### config.mk
export PLATFORM = asap7
export DESIGN_NAME = alu_status_reg_flat
export DESIGN_NICKNAME = d
export VERILOG_FILES = /design/src/rtl/alu_status_reg_if.sv /design/src/rtl/alu_status_reg.sv /design/src/flat_wrapper.sv
export SDC_FILE = /design/constraint.sdc
export NUM_CORES = 1
export LEC_CHECK = 0
export ABC_AREA = 1
export BUFFER_PORTS_ARGS = -buffer_cell BUFx2_ASAP7_75t_R
export CAP_MARGIN = 20
export CORE_MARGIN = 1
export CORE_UTILIZATION = 30
export CORNER = BC
export DETAILED_ROUTE_END_ITERATION = 16
export PLACE_DENSITY = 0.63
export SYNTH_ARGS = -nofsm -noshare
export SYNTH_HDL_FRONTEND = slang
export SYNTH_SLANG_ARGS = --single-unit
### constraint.sdc
# times in ps, capacitances in fF
create_clock -name clk -period 110 [get_ports clk]
set_input_delay 16.5 -clock clk [delete_from_list [all_inputs] [get_ports clk]]
set_output_delay 16.5 -clock clk [all_outputs]
set_load 0.5 [all_outputs]
### src/rtl/alu_status_reg_if.sv
// Signal bundle between the CPU core (master) and the processor status register (slave).
interface alu_status_reg_if;
  logic       ce;
  logic       sync;
  logic [7:0] alu_res;
  logic       alu_c;
  logic       alu_v;
  logic [7:0] db_in;
  logic       upd_nz;
  logic       upd_c;
  logic       upd_v;
  logic       bit_ld;
  logic       p_ld;
  logic       set_c;
  logic       clr_c;
  logic       set_i;
  logic       clr_i;
  logic       set_d;
  logic       clr_d;
  logic       clr_v;
  logic       brk_push;
  logic [7:0] p_out;
  logic [7:0] p_push;
  logic       c_flag;
  logic       irq_mask;

  modport master (
    output ce, sync, alu_res, alu_c, alu_v, db_in,
    output upd_nz, upd_c, upd_v, bit_ld, p_ld,
    output set_c, clr_c, set_i, clr_i, set_d, clr_d, clr_v, brk_push,
    input  p_out, p_push, c_flag, irq_mask
  );

  modport slave (
    input  ce, sync, alu_res, alu_c, alu_v, db_in,
    input  upd_nz, upd_c, upd_v, bit_ld, p_ld,
    input  set_c, clr_c, set_i, clr_i, set_d, clr_d, clr_v, brk_push,
    output p_out, p_push, c_flag, irq_mask
  );
endinterface

### src/rtl/alu_status_reg.sv
// 6502/2A03 processor status register (N V - B D I Z C) fed by the ALU and data bus.
// Optional macro IRQ_MASK_DELAY_EN: irq_mask follows I only at instruction boundaries (sync).
module alu_status_reg #(
  parameter logic [7:0] P_RESET = 8'h34
) (
  input  logic              clk,
  input  logic              rst_n,
  alu_status_reg_if.slave   bus
);

  logic n_q, v_q, d_q, i_q, z_q, c_q;
  logic n_d, v_d, d_d, i_d, z_d, c_d;
  logic res_zero;

  assign res_zero = (bus.alu_res == 8'h00);

  always_comb begin
    n_d = n_q;
    v_d = v_q;
    d_d = d_q;
    i_d = i_q;
    z_d = z_q;
    c_d = c_q;
    if (bus.p_ld) begin
      n_d = bus.db_in[7];
      v_d = bus.db_in[6];
      d_d = bus.db_in[3];
      i_d = bus.db_in[2];
      z_d = bus.db_in[1];
      c_d = bus.db_in[0];
    end else begin
      if (bus.bit_ld)      n_d = bus.db_in[7];
      else if (bus.upd_nz) n_d = bus.alu_res[7];

      if (bus.bit_ld || bus.upd_nz) z_d = res_zero;

      // Explicit clear beats BIT, which beats the ALU overflow.
      if (bus.clr_v)       v_d = 1'b0;
      else if (bus.bit_ld) v_d = bus.db_in[6];
      else if (bus.upd_v)  v_d = bus.alu_v;

      if (bus.clr_c)       c_d = 1'b0;
      else if (bus.set_c)  c_d = 1'b1;
      else if (bus.upd_c)  c_d = bus.alu_c;

      if (bus.clr_i)       i_d = 1'b0;
      else if (bus.set_i)  i_d = 1'b1;

      if (bus.clr_d)       d_d = 1'b0;
      else if (bus.set_d)  d_d = 1'b1;
    end
  end

  always_ff @(posedge clk or negedge rst_n) begin
    if (!rst_n) begin
      n_q <= P_RESET[7];
      v_q <= P_RESET[6];
      d_q <= P_RESET[3];
      i_q <= P_RESET[2];
      z_q <= P_RESET[1];
      c_q <= P_RESET[0];
    end else if (bus.ce) begin
      n_q <= n_d;
      v_q <= v_d;
      d_q <= d_d;
      i_q <= i_d;
      z_q <= z_d;
      c_q <= c_d;
    end
  end

`ifdef IRQ_MASK_DELAY_EN
  logic irq_mask_q;

  // Uses next I so an I change on a sync cycle lands in the same edge.
  always_ff @(posedge clk or negedge rst_n) begin
    if (!rst_n) begin
      irq_mask_q <= P_RESET[2];
    end else if (bus.ce && bus.sync) begin
      irq_mask_q <= i_d;
    end
  end

  assign bus.irq_mask = irq_mask_q;
`else
  logic unused_sync;
  assign unused_sync  = bus.sync;
  assign bus.irq_mask = i_q;
`endif

  assign bus.p_out  = {n_q, v_q, 1'b1, 1'b1,         d_q, i_q, z_q, c_q};
  assign bus.p_push = {n_q, v_q, 1'b1, bus.brk_push, d_q, i_q, z_q, c_q};
  assign bus.c_flag = c_q;

endmodule

### src/flat_wrapper.sv
// flat-port wrapper written by rule: the top's interface ports become plain ports
module alu_status_reg_flat 
#(
  parameter logic [7:0] P_RESET = 8'h34
)
  (clk, rst_n, bus_ce, bus_sync, bus_alu_res, bus_alu_c, bus_alu_v, bus_db_in, bus_upd_nz, bus_upd_c, bus_upd_v, bus_bit_ld, bus_p_ld, bus_set_c, bus_clr_c, bus_set_i, bus_clr_i, bus_set_d, bus_clr_d, bus_clr_v, bus_brk_push, bus_p_out, bus_p_push, bus_c_flag, bus_irq_mask);
  alu_status_reg_if bus_i ();
  input  logic clk;
  input  logic rst_n;
  input wire logic [$bits(bus_i.ce)-1:0] bus_ce;
  input wire logic [$bits(bus_i.sync)-1:0] bus_sync;
  input wire logic [$bits(bus_i.alu_res)-1:0] bus_alu_res;
  input wire logic [$bits(bus_i.alu_c)-1:0] bus_alu_c;
  input wire logic [$bits(bus_i.alu_v)-1:0] bus_alu_v;
  input wire logic [$bits(bus_i.db_in)-1:0] bus_db_in;
  input wire logic [$bits(bus_i.upd_nz)-1:0] bus_upd_nz;
  input wire logic [$bits(bus_i.upd_c)-1:0] bus_upd_c;
  input wire logic [$bits(bus_i.upd_v)-1:0] bus_upd_v;
  input wire logic [$bits(bus_i.bit_ld)-1:0] bus_bit_ld;
  input wire logic [$bits(bus_i.p_ld)-1:0] bus_p_ld;
  input wire logic [$bits(bus_i.set_c)-1:0] bus_set_c;
  input wire logic [$bits(bus_i.clr_c)-1:0] bus_clr_c;
  input wire logic [$bits(bus_i.set_i)-1:0] bus_set_i;
  input wire logic [$bits(bus_i.clr_i)-1:0] bus_clr_i;
  input wire logic [$bits(bus_i.set_d)-1:0] bus_set_d;
  input wire logic [$bits(bus_i.clr_d)-1:0] bus_clr_d;
  input wire logic [$bits(bus_i.clr_v)-1:0] bus_clr_v;
  input wire logic [$bits(bus_i.brk_push)-1:0] bus_brk_push;
  output wire logic [$bits(bus_i.p_out)-1:0] bus_p_out;
  output wire logic [$bits(bus_i.p_push)-1:0] bus_p_push;
  output wire logic [$bits(bus_i.c_flag)-1:0] bus_c_flag;
  output wire logic [$bits(bus_i.irq_mask)-1:0] bus_irq_mask;
  assign bus_i.ce = bus_ce;
  assign bus_i.sync = bus_sync;
  assign bus_i.alu_res = bus_alu_res;
  assign bus_i.alu_c = bus_alu_c;
  assign bus_i.alu_v = bus_alu_v;
  assign bus_i.db_in = bus_db_in;
  assign bus_i.upd_nz = bus_upd_nz;
  assign bus_i.upd_c = bus_upd_c;
  assign bus_i.upd_v = bus_upd_v;
  assign bus_i.bit_ld = bus_bit_ld;
  assign bus_i.p_ld = bus_p_ld;
  assign bus_i.set_c = bus_set_c;
  assign bus_i.clr_c = bus_clr_c;
  assign bus_i.set_i = bus_set_i;
  assign bus_i.clr_i = bus_clr_i;
  assign bus_i.set_d = bus_set_d;
  assign bus_i.clr_d = bus_clr_d;
  assign bus_i.clr_v = bus_clr_v;
  assign bus_i.brk_push = bus_brk_push;
  assign bus_p_out = bus_i.p_out;
  assign bus_p_push = bus_i.p_push;
  assign bus_c_flag = bus_i.c_flag;
  assign bus_irq_mask = bus_i.irq_mask;
  alu_status_reg #(.P_RESET(P_RESET)) u_core (.clk(clk), .rst_n(rst_n), .bus(bus_i));
endmodule
Word level (Yosys, flattened, before mapping)
Cells that the tools add are included.
{"block": "op_classes", "addsub": 0, "mul": 0, "n_div": 0, "n_lt_le_gt_ge": 0, "n_eq_ne": 0, "n_shift": 0, "muxes": 19, "n_bitwise": 0, "reduce_logical": 14}
{"operator": "2-to-1 mux 1 bit", "count": 19}
{"operator": "AND reduction 2 bit", "count": 6}
{"operator": "nonzero test 3 bit", "count": 3}
{"operator": "zero test 8 bit", "count": 1}
{"operator": "nonzero test 4 bit", "count": 2}
{"operator": "nonzero test 2 bit", "count": 1}
{"operator": "logical OR 1 bit", "count": 1}
{"block": "word_totals", "reg_bits": 6, "latchBits": 0, "ramBits": 0, "mem_bits_ro": 0, "in_bits": 35, "out_inout_bits": 18, "wordCells": 39, "memories": 0}

Longest topological paths before layout
Gate-level depths: netlist (run 1).
{"block": "logic_depth", "word_depth": 4, "mapped_depth": 6, "mapped_depth_nobuf": 5}

Least setup slack after synthesis (run 1)
OpenSTA, ideal clock, no wires.
{"block": "synth_timing", "path_type": "input to register", "startpoint": "input port bus_p_ld", "endpoint": "register u_core.c_q, in the netlist u_core.bus.c_flag", "setup_time_ps": 15.0, "arrival_time_ps": 71.5, "t_required_ps": 95.0, "setup_slack_ps": 23.4, "cell_stages": 5, "path_buffers": 1, "cell_sequence": "BUFx12f -> NOR2x2 -> AOI21x1 -> NOR2x1 -> AOI21x1"}
{"block": "synth_between", "elab_chain_len": 2, "elab_cells_between_ends": 3, "classes_between": "mux: 1; reduce/logical: 2"}
{"element": "from (decl)", "line": "flat_wrapper.sv:20", "rtl": "input wire logic [$bits(bus_i.p_ld)-1:0] bus_p_ld;"}
{"element": "nonzero test 4 bit (no line)"}
{"element": "AND reduction 2 bit (no line)"}
{"element": "to (signal assigned)", "line": "alu_status_reg.sv:61", "rtl": "c_q <= P_RESET[0];"}
{"element": "to (decl)", "line": "alu_status_reg.sv:11", "rtl": "logic n_q, v_q, d_q, i_q, z_q, c_q;"}
Parallel ways exist; a longest one is shown, timed or not.
A chain may end at the register's enable or synchronous reset.

Worst setup path after layout (run 1)
{"block": "layout_timing", "startpoint": "register u_core.n_q", "endpoint": "output port bus_p_push[7]"}
{"element": "from (decl)", "line": "alu_status_reg.sv:11"}
{"element": "from (signal assigned)", "line": "alu_status_reg.sv:56", "rtl": "n_q <= P_RESET[7];"}
{"element": "from (signal assigned)", "line": "alu_status_reg.sv:63", "rtl": "n_q <= n_d;"}
{"element": "to (decl)", "line": "flat_wrapper.sv:30", "rtl": "output wire logic [$bits(bus_i.p_push)-1:0] bus_p_push;"}
No word-level cell between the ends.

==> results of run 1 <==
==> state kept, by name, indices dropped and copies added (netlist names) <==
name                 cells
u_core.n_q               1
u_core.v_q               1
u_core.z_q               1
u_core.d_q               1
u_core.bus.irq_mask      1
u_core.bus.c_flag        1
==> per-layer routing <==
metal  GRT usage  vias to the layer above  wire (um)
M1             -                      314          -
M5        0.0253                        0         16
M7             0                        -          0
M3        0.0803                       56         73
M6             0                        0          0
M2        0.0784                      321         56
M4        0.0407                       22         35
==> placed cells by master, fill, tap and decap left out <==
cell type	instances
BUFx2	37
BUFx3	21
TIEHIx1	9
INVx1	8
NAND2x1	8
NOR2x1	8
AOI21x1	7
DFFASRHQNx1	6
OAI21x1	5
INVx2	4
NOR2x2	3
OA21x2	2
AO21x1	2
OR2x2	2
AND2x2	2
AND3x1	1
NAND3x1	1
NOR3x1	1
BUFx6f	1
==> kinds of logic after synthesis <==
kind of cell,synth area share
buffers and inverters,0.227
AO/OA/AOI/OAI,0.205
flip-flops,0.263
other,0.00505
AND/OR/NAND/NOR,0.300
==> area by class of cell <==
class | count | area [um2] | share of cell area
multi-input cells | 42 | 4.37 | 0.326
clock buffers | 3 | 0.219 | 0.0163
flip-flops and latches | 6 | 2.27 | 0.170
well taps | 38 | 1.11 | 0.0826
repair buffers | 56 | 4.46 | 0.333
tie cells | 9 | 0.394 | 0.0293
inverters | 12 | 0.583 | 0.0435
==> worst min path at each step <==
| stage | start | endpoint |
|---|---|---|
| finish | bus_set_d | u_core.d_q |
| global route | bus_set_d | u_core.d_q |
| CTS | bus_set_d | u_core.d_q |
| detailed placement | rst_n | u_core.bus.irq_mask |
| global placement | rst_n | u_core.bus.irq_mask |
| floorplan | rst_n | u_core.bus.irq_mask |
==> critical path, cell delays in order, from the launching register on <==
cell and delay, ps:
DFFASRHQNx1 42, INVx1 12, BUFx2 14
==> per-stage QoR <==
stage,setup TNS (ps),worst slack (ps)
2_1_floorplan,0,23.4
3_3_place_gp,0,0.946
3_5_place_dp,0,0.0451
4_1_cts,-1.04,-1.04
5_1_grt,-34.8,-6.17
6_report,-0.406,-0.406
==> report_power, final <==
part	leakage (uW)	switching [uW]	total [uW]	internal, uW
Clock	0.000130	29.6	65.8	36.2
Sequential	0.000713	5.49	86.7	81.2
Combinational	0.00593	61.4	147	85.6
==> repair_timing <==
action                                  CTS  global route
hold endpoints to repair                  6             0
hold buffers                              3             0
endpoints found under the setup margin   11            14
setup buffers                             3             2
cloned                                    0             0
resized for setup                         4            12
==> out/results.txt, run 1 <==
Critical path peak fanout = 2
Distinct cells, synth = 18
Largest area contributor in the netlist = DFFASRHQNx1
CTS Sinks = 6
Post-synthesis register bit count = 6
Initial core utilization = 0.316
Failing checks = negative setup slack
CTS root buf = BUFx2
Min Clock Period, post-route = 110 ps
Max cap viols = 0
First-pass GRT wire length = 298 um
Total chip power = 300 uW
Syn Area/Cell = 0.111 um2
Vias = 713
VDD IR-drop max = 8470 uV
Io pins = 53
Worst reg2reg path endpoint = u_core.bus.c_flag
Worst Skew = 0 ps
P&R area growth vs syn = 54.9%
Total Nets Final = 165
Worst setup endpoint = bus_p_push[7]
Post-synth top cells = BUFx2, INVx1, NAND2x1, NOR2x1, AOI21x1
Ys async rst share = 1.00
Worst setup EP type = primary output
Core Box Area = 27.4 um2
Dominant synthesized flop cell = DFFASRHQNx1
Kind of critical path = register to primary output
Pleak = 0.00677 uW
Mapped cell area = 8.66 um2
Slew headroom = 0.909
PD cells = 22300 nW/um2
Global route overflow = 0
Die extent in y = 7.37 um
Via density per instance = 4.30
Layout fillers = 163
Largest net degree at the start of global routing = 6
Design Area, Final = 13.4 um2
Flop2flop setup slack = 12 ps
Non-Filler Instances = 166
DR iter-0 viols = 6
Synth warnings = 1
CTS clk-pin slew, worst paths = 10 ps
Vias in the first global route = 772
Placed cells = 155
Routed Antenna Nets = 0
CP Data Arrival Time = 94 ps
WL/cell = 1.10 um
Required time of the worst setup path = 94 ps
Max Clk Rate = 9060 MHz
Drt drc = 0
Crit path launch type = register
Hold depth = 3
Finished Core Util = 0.489
CTS tree = built
Final period util = 1.00
GR Util All Layers = 0.0450
DP Area = 12.3 um2
Max-slew violations = 0
Min-Delay Path Class = input pin to register
RR Startpoint = u_core.bus.c_flag
Row count = 19
Die Footprint = 54.3 um2
Final wirelength = 182 um
Worst skew pair latency = 26 ps
H-Tree Depth = 1
Drt pass-1 iters = 2
Gate Count Post-Synth = 78
Hold Fails Final Rpt = 0
Most frequent cell after synthesis = BUFx2
Placer Congestion = 0.486
CTS Buf Count = 3
Ant diodes = 0
Seq/Total Area, Yosys = 0.263
Setup ws final = -0.406 ps
Synth area leaders = DFFASRHQNx1, BUFx2, AOI21x1
RSZ-0062 raised after global routing = yes
Die width = 7.37 um
Hold WS = 4.23 ps
IO buf count = 44
Outcome = finished, violations left
Top cell type's share of synthesized area = 0.263
Critical Path Start = u_core.n_q
Worst Tran Pin Value = 29.0 ps
Final setup violation count = 1
Reg2reg path depth = 4
Post-DP HPWL = 164 um
Share of cells above drive strength 1 = 0.563
Clk buf depth = 2
Power figures use the tool's default switching activity.
==> inputs of run 2 (changes only) <==
ABC_AREA = not set   (was 1)
BUFFER_PORTS_ARGS = not set   (was -buffer_cell BUFx2_ASAP7_75t_R)
DONT_BUFFER_PORTS = 1   (was not set)
PLACE_DENSITY = 0.46   (was 0.63)
RECOVER_POWER = 25   (was not set)
==> run 2 against run 1 <==
Effect of this change:
- the run now ends clean
- cell count is 36% lower
- maximum frequency increased by 11%
- sequential cell count is the same
- sequential share of layout area rose by 9.4 points
- utilization decreased by 14 points
- first-iteration DRC count decreased by 33%
- register-to-register slack better by 5 ps
- power decreased by 29%
- critical path depth decreased by 1
- critical path type unchanged
- critical endpoint is now bus_p_out[2]
- largest cell class is now multi-input combinational cells
- highest routed layer unchanged
==> out/results.txt, run 2 <==
Outcome = finished clean (was finished, violations left)
Cts hold-fix bufs = 11 (was 3)
Min-Delay Path Class = input pin to register (unchanged)
CTS root buf = BUFx2 (unchanged)
Wire length on M2 = 54 um (was 56 um)
Core Box Area = 24.4 um2 (was 27.4 um2)
Largest net degree at the start of global routing = 17 (was 6)
Top cell type's share of synthesized area = 0.295 (was 0.263)
Die extent in y = 7.07 um (was 7.37 um)
Finished Core Util = 0.354 (was 0.489)
Largest area contributor in the netlist = DFFASRHQNx1 (unchanged)
Kind of critical path = register to primary output (unchanged)
Critical path peak fanout = 3 (was 2)
Routed Antenna Nets = 0 (unchanged)
Worst skew pair latency = 26 ps (about the same)
Slew headroom = 0.911 (was 0.909)
Worst stage delay on the critical path = 44 ps (was 42 ps)
VDD IR-drop max = 6960 uV (was 8470 uV)
M3 WL post-DR = 61 um (was 73 um)
Drt pass-1 iters = 2 (unchanged)
Ant diodes = 0 (unchanged)
First-pass GRT wire length = 227 um (was 298 um)
Syn Area/Cell = 0.115 um2 (was 0.111 um2)
Die Footprint = 50.0 um2 (was 54.3 um2)
Adder-cell share of the synthesized area = 0 (unchanged)
Main combinational cell family by area after synthesis = compound AO/OA/AOI/OAI gates (was simple AND/OR/NAND/NOR gates)
Post-DP HPWL = 125 um (was 164 um)
Pleak = 0.00358 uW (was 0.00677 uW)
Min Clock Period, post-route = 99.8 ps (was 110 ps)
# resized after CTS = 0 (was 4)
Slowest CP cell = DFFASRHQNx1 (unchanged)
Worst setup EP type = primary output (unchanged)
Clk buf depth = 2 (unchanged)
DR iter-0 viols = 4 (was 6)
Seq/Total Area, Yosys = 0.295 (was 0.263)
Final setup violation count = 0 (was 1)
Vias = 558 (was 713)
H-Tree Depth = 1 (unchanged)
Commonest non-fill, non-tap cell in the layout = BUFx2 (unchanged)
IO buf count = 0 (was 44)
Post-CTS setup buffers = 0 (was 3)
Row count = 18 (was 19)
Most frequent cell after synthesis = BUFx2 (unchanged)
Top Family by Delay on Critical Path = flip-flops (unchanged)
Drt drc = 0 (unchanged)
Io pins = 53 (unchanged)
Pre-CTS setup slack = 17.6 ps (was 0.0451 ps)
Post-synth top cells = BUFx2, INVx1, DFFASRHQNx1 (was BUFx2, INVx1, NAND2x1, NOR2x1, AOI21x1)
Synth area leaders = DFFASRHQNx1, BUFx2, OA21x2 (was DFFASRHQNx1, BUFx2, AOI21x1)
Worst Skew = 0 ps (unchanged)
Final period util = 0.907 (was 1.00)
Placer Congestion = 0.483 (was 0.486)
Compound-Gate Fraction of Synth Area = 0.272 (was 0.205)
Via density per instance = 5.21 (was 4.30)
TNS Setup = 0 ps (was -0.406 ps)
CTS Sinks = 6 (unchanged)
Max-slew violations = 0 (unchanged)
Most frequent cells in the layout = BUFx2, INVx1, TIEHIx1 (was BUFx2, BUFx3, TIEHIx1)
CTS Buf Count = 3 (unchanged)
Ys async rst share = 1.00 (unchanged)
CTS clk-pin slew, worst paths = 9 ps (was 10 ps)
Required time of the worst setup path = 94 ps (about the same)
Total Nets Final = 108 (was 165)
Layout fillers = 153 (was 163)
Hold Fails Final Rpt = 0 (unchanged)
Crit path launch type = register (unchanged)
Post-synthesis register bit count = 6 (unchanged)
Wire length on M4 = 20 um (was 35 um)
Gate Count Post-Synth = 67 (was 78)
Area share of and/or/nand/nor cells after synthesis = 0.172 (was 0.300)
Crit-path cells = INVx1 (was INVx1, BUFx2)
Share of cells above drive strength 1 = 0.352 (was 0.563)
CTS tree = built (unchanged)
GR Util All Layers = 0.0372 (was 0.0450)
Synth warnings = 1 (unchanged)
Final wirelength = 159 um (was 182 um)
RSZ-0062 raised after global routing = no (was yes)
Global route overflow = 0 (unchanged)
Distinct cells, synth = 19 (was 18)
XOR/XNOR Fraction of Synth Area = 0 (unchanged)
P&R area growth vs syn = 11.9% (was 54.9%)
Worst Tran Pin Value = 28.5 ps (was 29.0 ps)
WP buf/inv = 1 (was 2)
Mapped cell area = 7.71 um2 (was 8.66 um2)
WL/cell = 1.49 um (was 1.10 um)
Max cap viols = 0 (unchanged)
Die width = 7.07 um (was 7.37 um)
PD cells = 24500 nW/um2 (was 22300 nW/um2)
Setup ws final = 10.2 ps (was -0.406 ps)
CP Data Arrival Time = 83 ps (was 94 ps)
Initial core utilization = 0.316 (about the same)
Max Clk Rate = 10000 MHz (was 9060 MHz)
Dominant synthesized flop cell = DFFASRHQNx1 (unchanged)
Vias in the first global route = 624 (was 772)
[run 2: logic make-up (layout without fill, tap and decap cells)]
group / count (synthesis) / after routing
flip-flops: 6 / 6
buffers and inverters: 28 / 24
AO/OA/AOI/OAI: 19 / 19
AND/OR/NAND/NOR: 13 / 13
other: 1 / 9
[run 2: power breakdown]
group | switching, uW | internal, uW | leakage, uW
clock | 28.5 | 36.2 | 0.000130
sequential | 5.42 | 82.4 | 0.000720
combinational | 27.1 | 31.7 | 0.00273
[run 2: path summary, 6_finish.rpt]
check | start | endpoint | slack, ps | depth (start not counted)
max in group asynchronous | rst_n | u_core.bus.c_flag | 76 | 4
setup reg to reg | u_core.bus.c_flag | u_core.bus.c_flag | 17 | 3
setup / recovery | u_core.bus.irq_mask | bus_p_out[2] | 10 | 1
hold reg to reg | u_core.bus.irq_mask | u_core.bus.irq_mask | 40 | 1
min in group asynchronous | rst_n | u_core.bus.irq_mask | 5 | 3
hold / removal | bus_ce | u_core.d_q | 0.6 | 2
[run 2: metrics by stage]
stage / total power, uW / instances / instance area, um2 / hold slack, ps
final: 211 / 107 / 8.63 / 0.646
after global routing: 220 / 107 / 8.63 / 0.128
after CTS: 213 / 106 / 8.56 / 0.238
after detailed placement: 134 / 92 / 7.54 / -6.57
after global placement: 134 / 92 / 7.54 / -6.67
after floorplan: 165 / 75 / 8.06 / -9.29
[run 2: layout make-up]
type,count,area [um2],area share
Clock buffer,3,0.219,0.0253
Multi-Input combinational cell,32,3.43,0.397
Sequential cell,6,2.27,0.264
Tie cell,9,0.394,0.0456
Timing Repair Buffer,12,0.875,0.101
Inverter,9,0.394,0.0456
Tap cell,36,1.05,0.122
[run 2: routing by layer]
layer | part of all wire | GRT usage | vias up
M1 | - | - | 207
M2 | 0.34 | 0.0595 | 259
M3 | 0.38 | 0.0695 | 57
M4 | 0.13 | 0.0225 | 35
M5 | 0.14 | 0.0341 | 0
M6 | 0 | 0 | 0
M7 | 0 | 0 | -
==> inputs of run 3 (changes only) <==
GPL_TIMING_DRIVEN = 0   (was not set)
==> run 3 against run 2 <==
Effect of this change:
- global-route usage rose by 0.41 points
- critical path depth rose by 1
- design area rose by 22%
- routed wire length rose by 5.7%
- maximum frequency fell by 9.3%
- register-to-register slack got worse by 10 ps
- power rose by 25%
- combinational power rose by 92%
- clock power fell by 2%
- utilization rose by 7.9 points
- sequential cell count did not move
- sequential share of layout area fell by 4.8 points
==> out/results.txt, run 3 (synthesized netlist as in run 2, its figures left out) <==
Outcome = finished clean (unchanged)
Worst reg2reg path endpoint = u_core.n_q (was u_core.bus.c_flag)
Vias = 636 (was 558)
CTS tree = built (unchanged)
Kind of critical path = register to primary output (unchanged)
Required time of the worst setup path = 94 ps (about the same)
Min Clock Period, post-route = 110 ps (was 99.8 ps)
Worst skew pair latency = 26 ps (about the same)
TNS Setup = 0 ps (unchanged)
Reg2reg path depth = 4 (was 3)
Worst setup endpoint = bus_p_out[2] (unchanged)
CTS clk-pin slew, worst paths = 9 ps (about the same)
Routed Antenna Nets = 0 (unchanged)
Flop2flop setup slack = 7 ps (was 17 ps)
CP Data Arrival Time = 93 ps (was 83 ps)
Placed cells = 111 (was 92)
CTS root buf = BUFx2 (unchanged)
Via density per instance = 5.01 (was 5.21)
Non-Filler Instances = 127 (was 107)
Min-Delay Path Class = input pin to register (unchanged)
Clk buf depth = 2 (unchanged)
Max cap viols = 0 (unchanged)
Initial core utilization = 0.316 (unchanged)
H-Tree Depth = 1 (unchanged)
Hold WS = 1.34 ps (was 0.646 ps)
Vias in the first global route = 704 (was 624)
Worst setup EP type = primary output (unchanged)
CTS Sinks = 6 (unchanged)
Die Footprint = 50.0 um2 (unchanged)
GR Util All Layers = 0.0413 (was 0.0372)
Critical Path Start = u_core.bus.irq_mask (unchanged)
RSZ-0062 raised after global routing = yes (was no)
Die width = 7.07 um (unchanged)
Layout fillers = 160 (was 153)
Drt pass-1 iters = 1 (was 2)
Io pins = 53 (unchanged)
Slew headroom = 0.928 (was 0.911)
Final period util = 1.00 (was 0.907)
Die extent in y = 7.07 um (unchanged)
Critical path peak fanout = 3 (unchanged)
Total Nets Final = 128 (was 108)
Crit path launch type = register (unchanged)
Global route overflow = 0 (unchanged)
Placer Congestion = 0.489 (was 0.483)
VDD IR-drop max = 7760 uV (was 6960 uV)
Row count = 18 (unchanged)
Share of cells above drive strength 1 = 0.538 (was 0.352)
Worst Skew = 0 ps (unchanged)
Max-slew violations = 0 (unchanged)
PD cells = 25000 nW/um2 (was 24500 nW/um2)
Most frequent cells in the layout = BUFx3, BUFx2, TIEHIx1 (was BUFx2, INVx1, TIEHIx1)
Final setup violation count = 0 (unchanged)
Hold Fails Final Rpt = 0 (unchanged)
Largest net degree at the start of global routing = 11 (was 17)
RR Startpoint = u_core.n_q (was u_core.bus.c_flag)
WL/cell = 1.32 um (was 1.49 um)
P&R area growth vs syn = 37.0% (was 11.9%)
Ant diodes = 0 (unchanged)
CTS Buf Count = 3 (unchanged)
Pleak = 0.00530 uW (was 0.00358 uW)
Max Clk Rate = 9090 MHz (was 10000 MHz)
Post-DP HPWL = 143 um (was 125 um)
IO buf count = 0 (unchanged)
Final wirelength = 168 um (was 159 um)
Worst Tran Pin Value = 23.1 ps (was 28.5 ps)
Drt drc = 0 (unchanged)
DR iter-0 viols = 0 (was 4)
First-pass GRT wire length = 257 um (was 227 um)
Core Box Area = 24.4 um2 (unchanged)
run 3: cell count changes in the layout (fill, tap and decap cells not counted):
cell and delta:
INVx1 -4, BUFx3 +16, BUFx6f +2, BUFx4f +1, INVx2 +4, BUFx2 +1
run 3: repair_timing:
item	CTS	global route
hold buffers	7	0
setup endpoints to repair	8	12
resized for setup	1	13
setup buffers	3	3
pin swaps	0	0
hold endpoints to repair	9	0
run 3: report_power, final:
group	internal (uW)	switching, uW
logic	70.2	42.8
registers	82.4	5.85
clock network	36.1	27.3
run 3: per-layer routing:
layer | routed length, um | vias to the layer above | track usage
M1 | - | 247 | -
M7 | 0 | - | 0
M4 | 21 | 30 | 0.0259
M2 | 56 | 299 | 0.0687
M3 | 68 | 60 | 0.0740
M5 | 21 | 0 | 0.0384
M6 | 0 | 0 | 0
run 3: cell type report:
type,instances,area (um2),share of cell area
Inverter,9,0.452,0.0428
Clock buffer,3,0.219,0.0207
Tap cell,36,1.05,0.0993
Sequential cell,6,2.27,0.215
Multi-Input combinational cell,32,3.43,0.324
Timing Repair Buffer,13,1.04,0.0979
Buffer,19,1.72,0.163
Tie cell,9,0.394,0.0372
run 3: critical path, cell delays in order (launching register included):
cell	delay, ps
DFFASRHQNx1	44
INVx2	10
BUFx3	13
run 3: through the flow:
stage | instance area, um2 | worst slack (ps) | power, uW | util
2_1_floorplan | 8.06 | 8.74 | 165 | -
3_3_place_gp | 9.11 | 6.43 | 171 | 0.373
3_5_place_dp | 9.11 | 6.00 | 172 | 0.373
4_1_cts | 10.1 | -2.71 | 252 | 0.415
5_1_grt | 10.6 | -4.07 | 278 | 0.433
6_report | 10.6 | 0.00801 | 265 | 0.433
run 3: worst min-delay path by stage:
stage | from | to | slack [ps] | depth (start not counted)
floorplan | rst_n | u_core.bus.irq_mask | -9 | 0
global placement | rst_n | u_core.bus.irq_mask | -7 | 0
detailed placement | rst_n | u_core.bus.irq_mask | -7 | 0
CTS | bus_clr_i | u_core.bus.irq_mask | 1 | 2
global route | bus_clr_i | u_core.bus.irq_mask | 0.3 | 2
finish | bus_clr_i | u_core.bus.irq_mask | 1 | 2
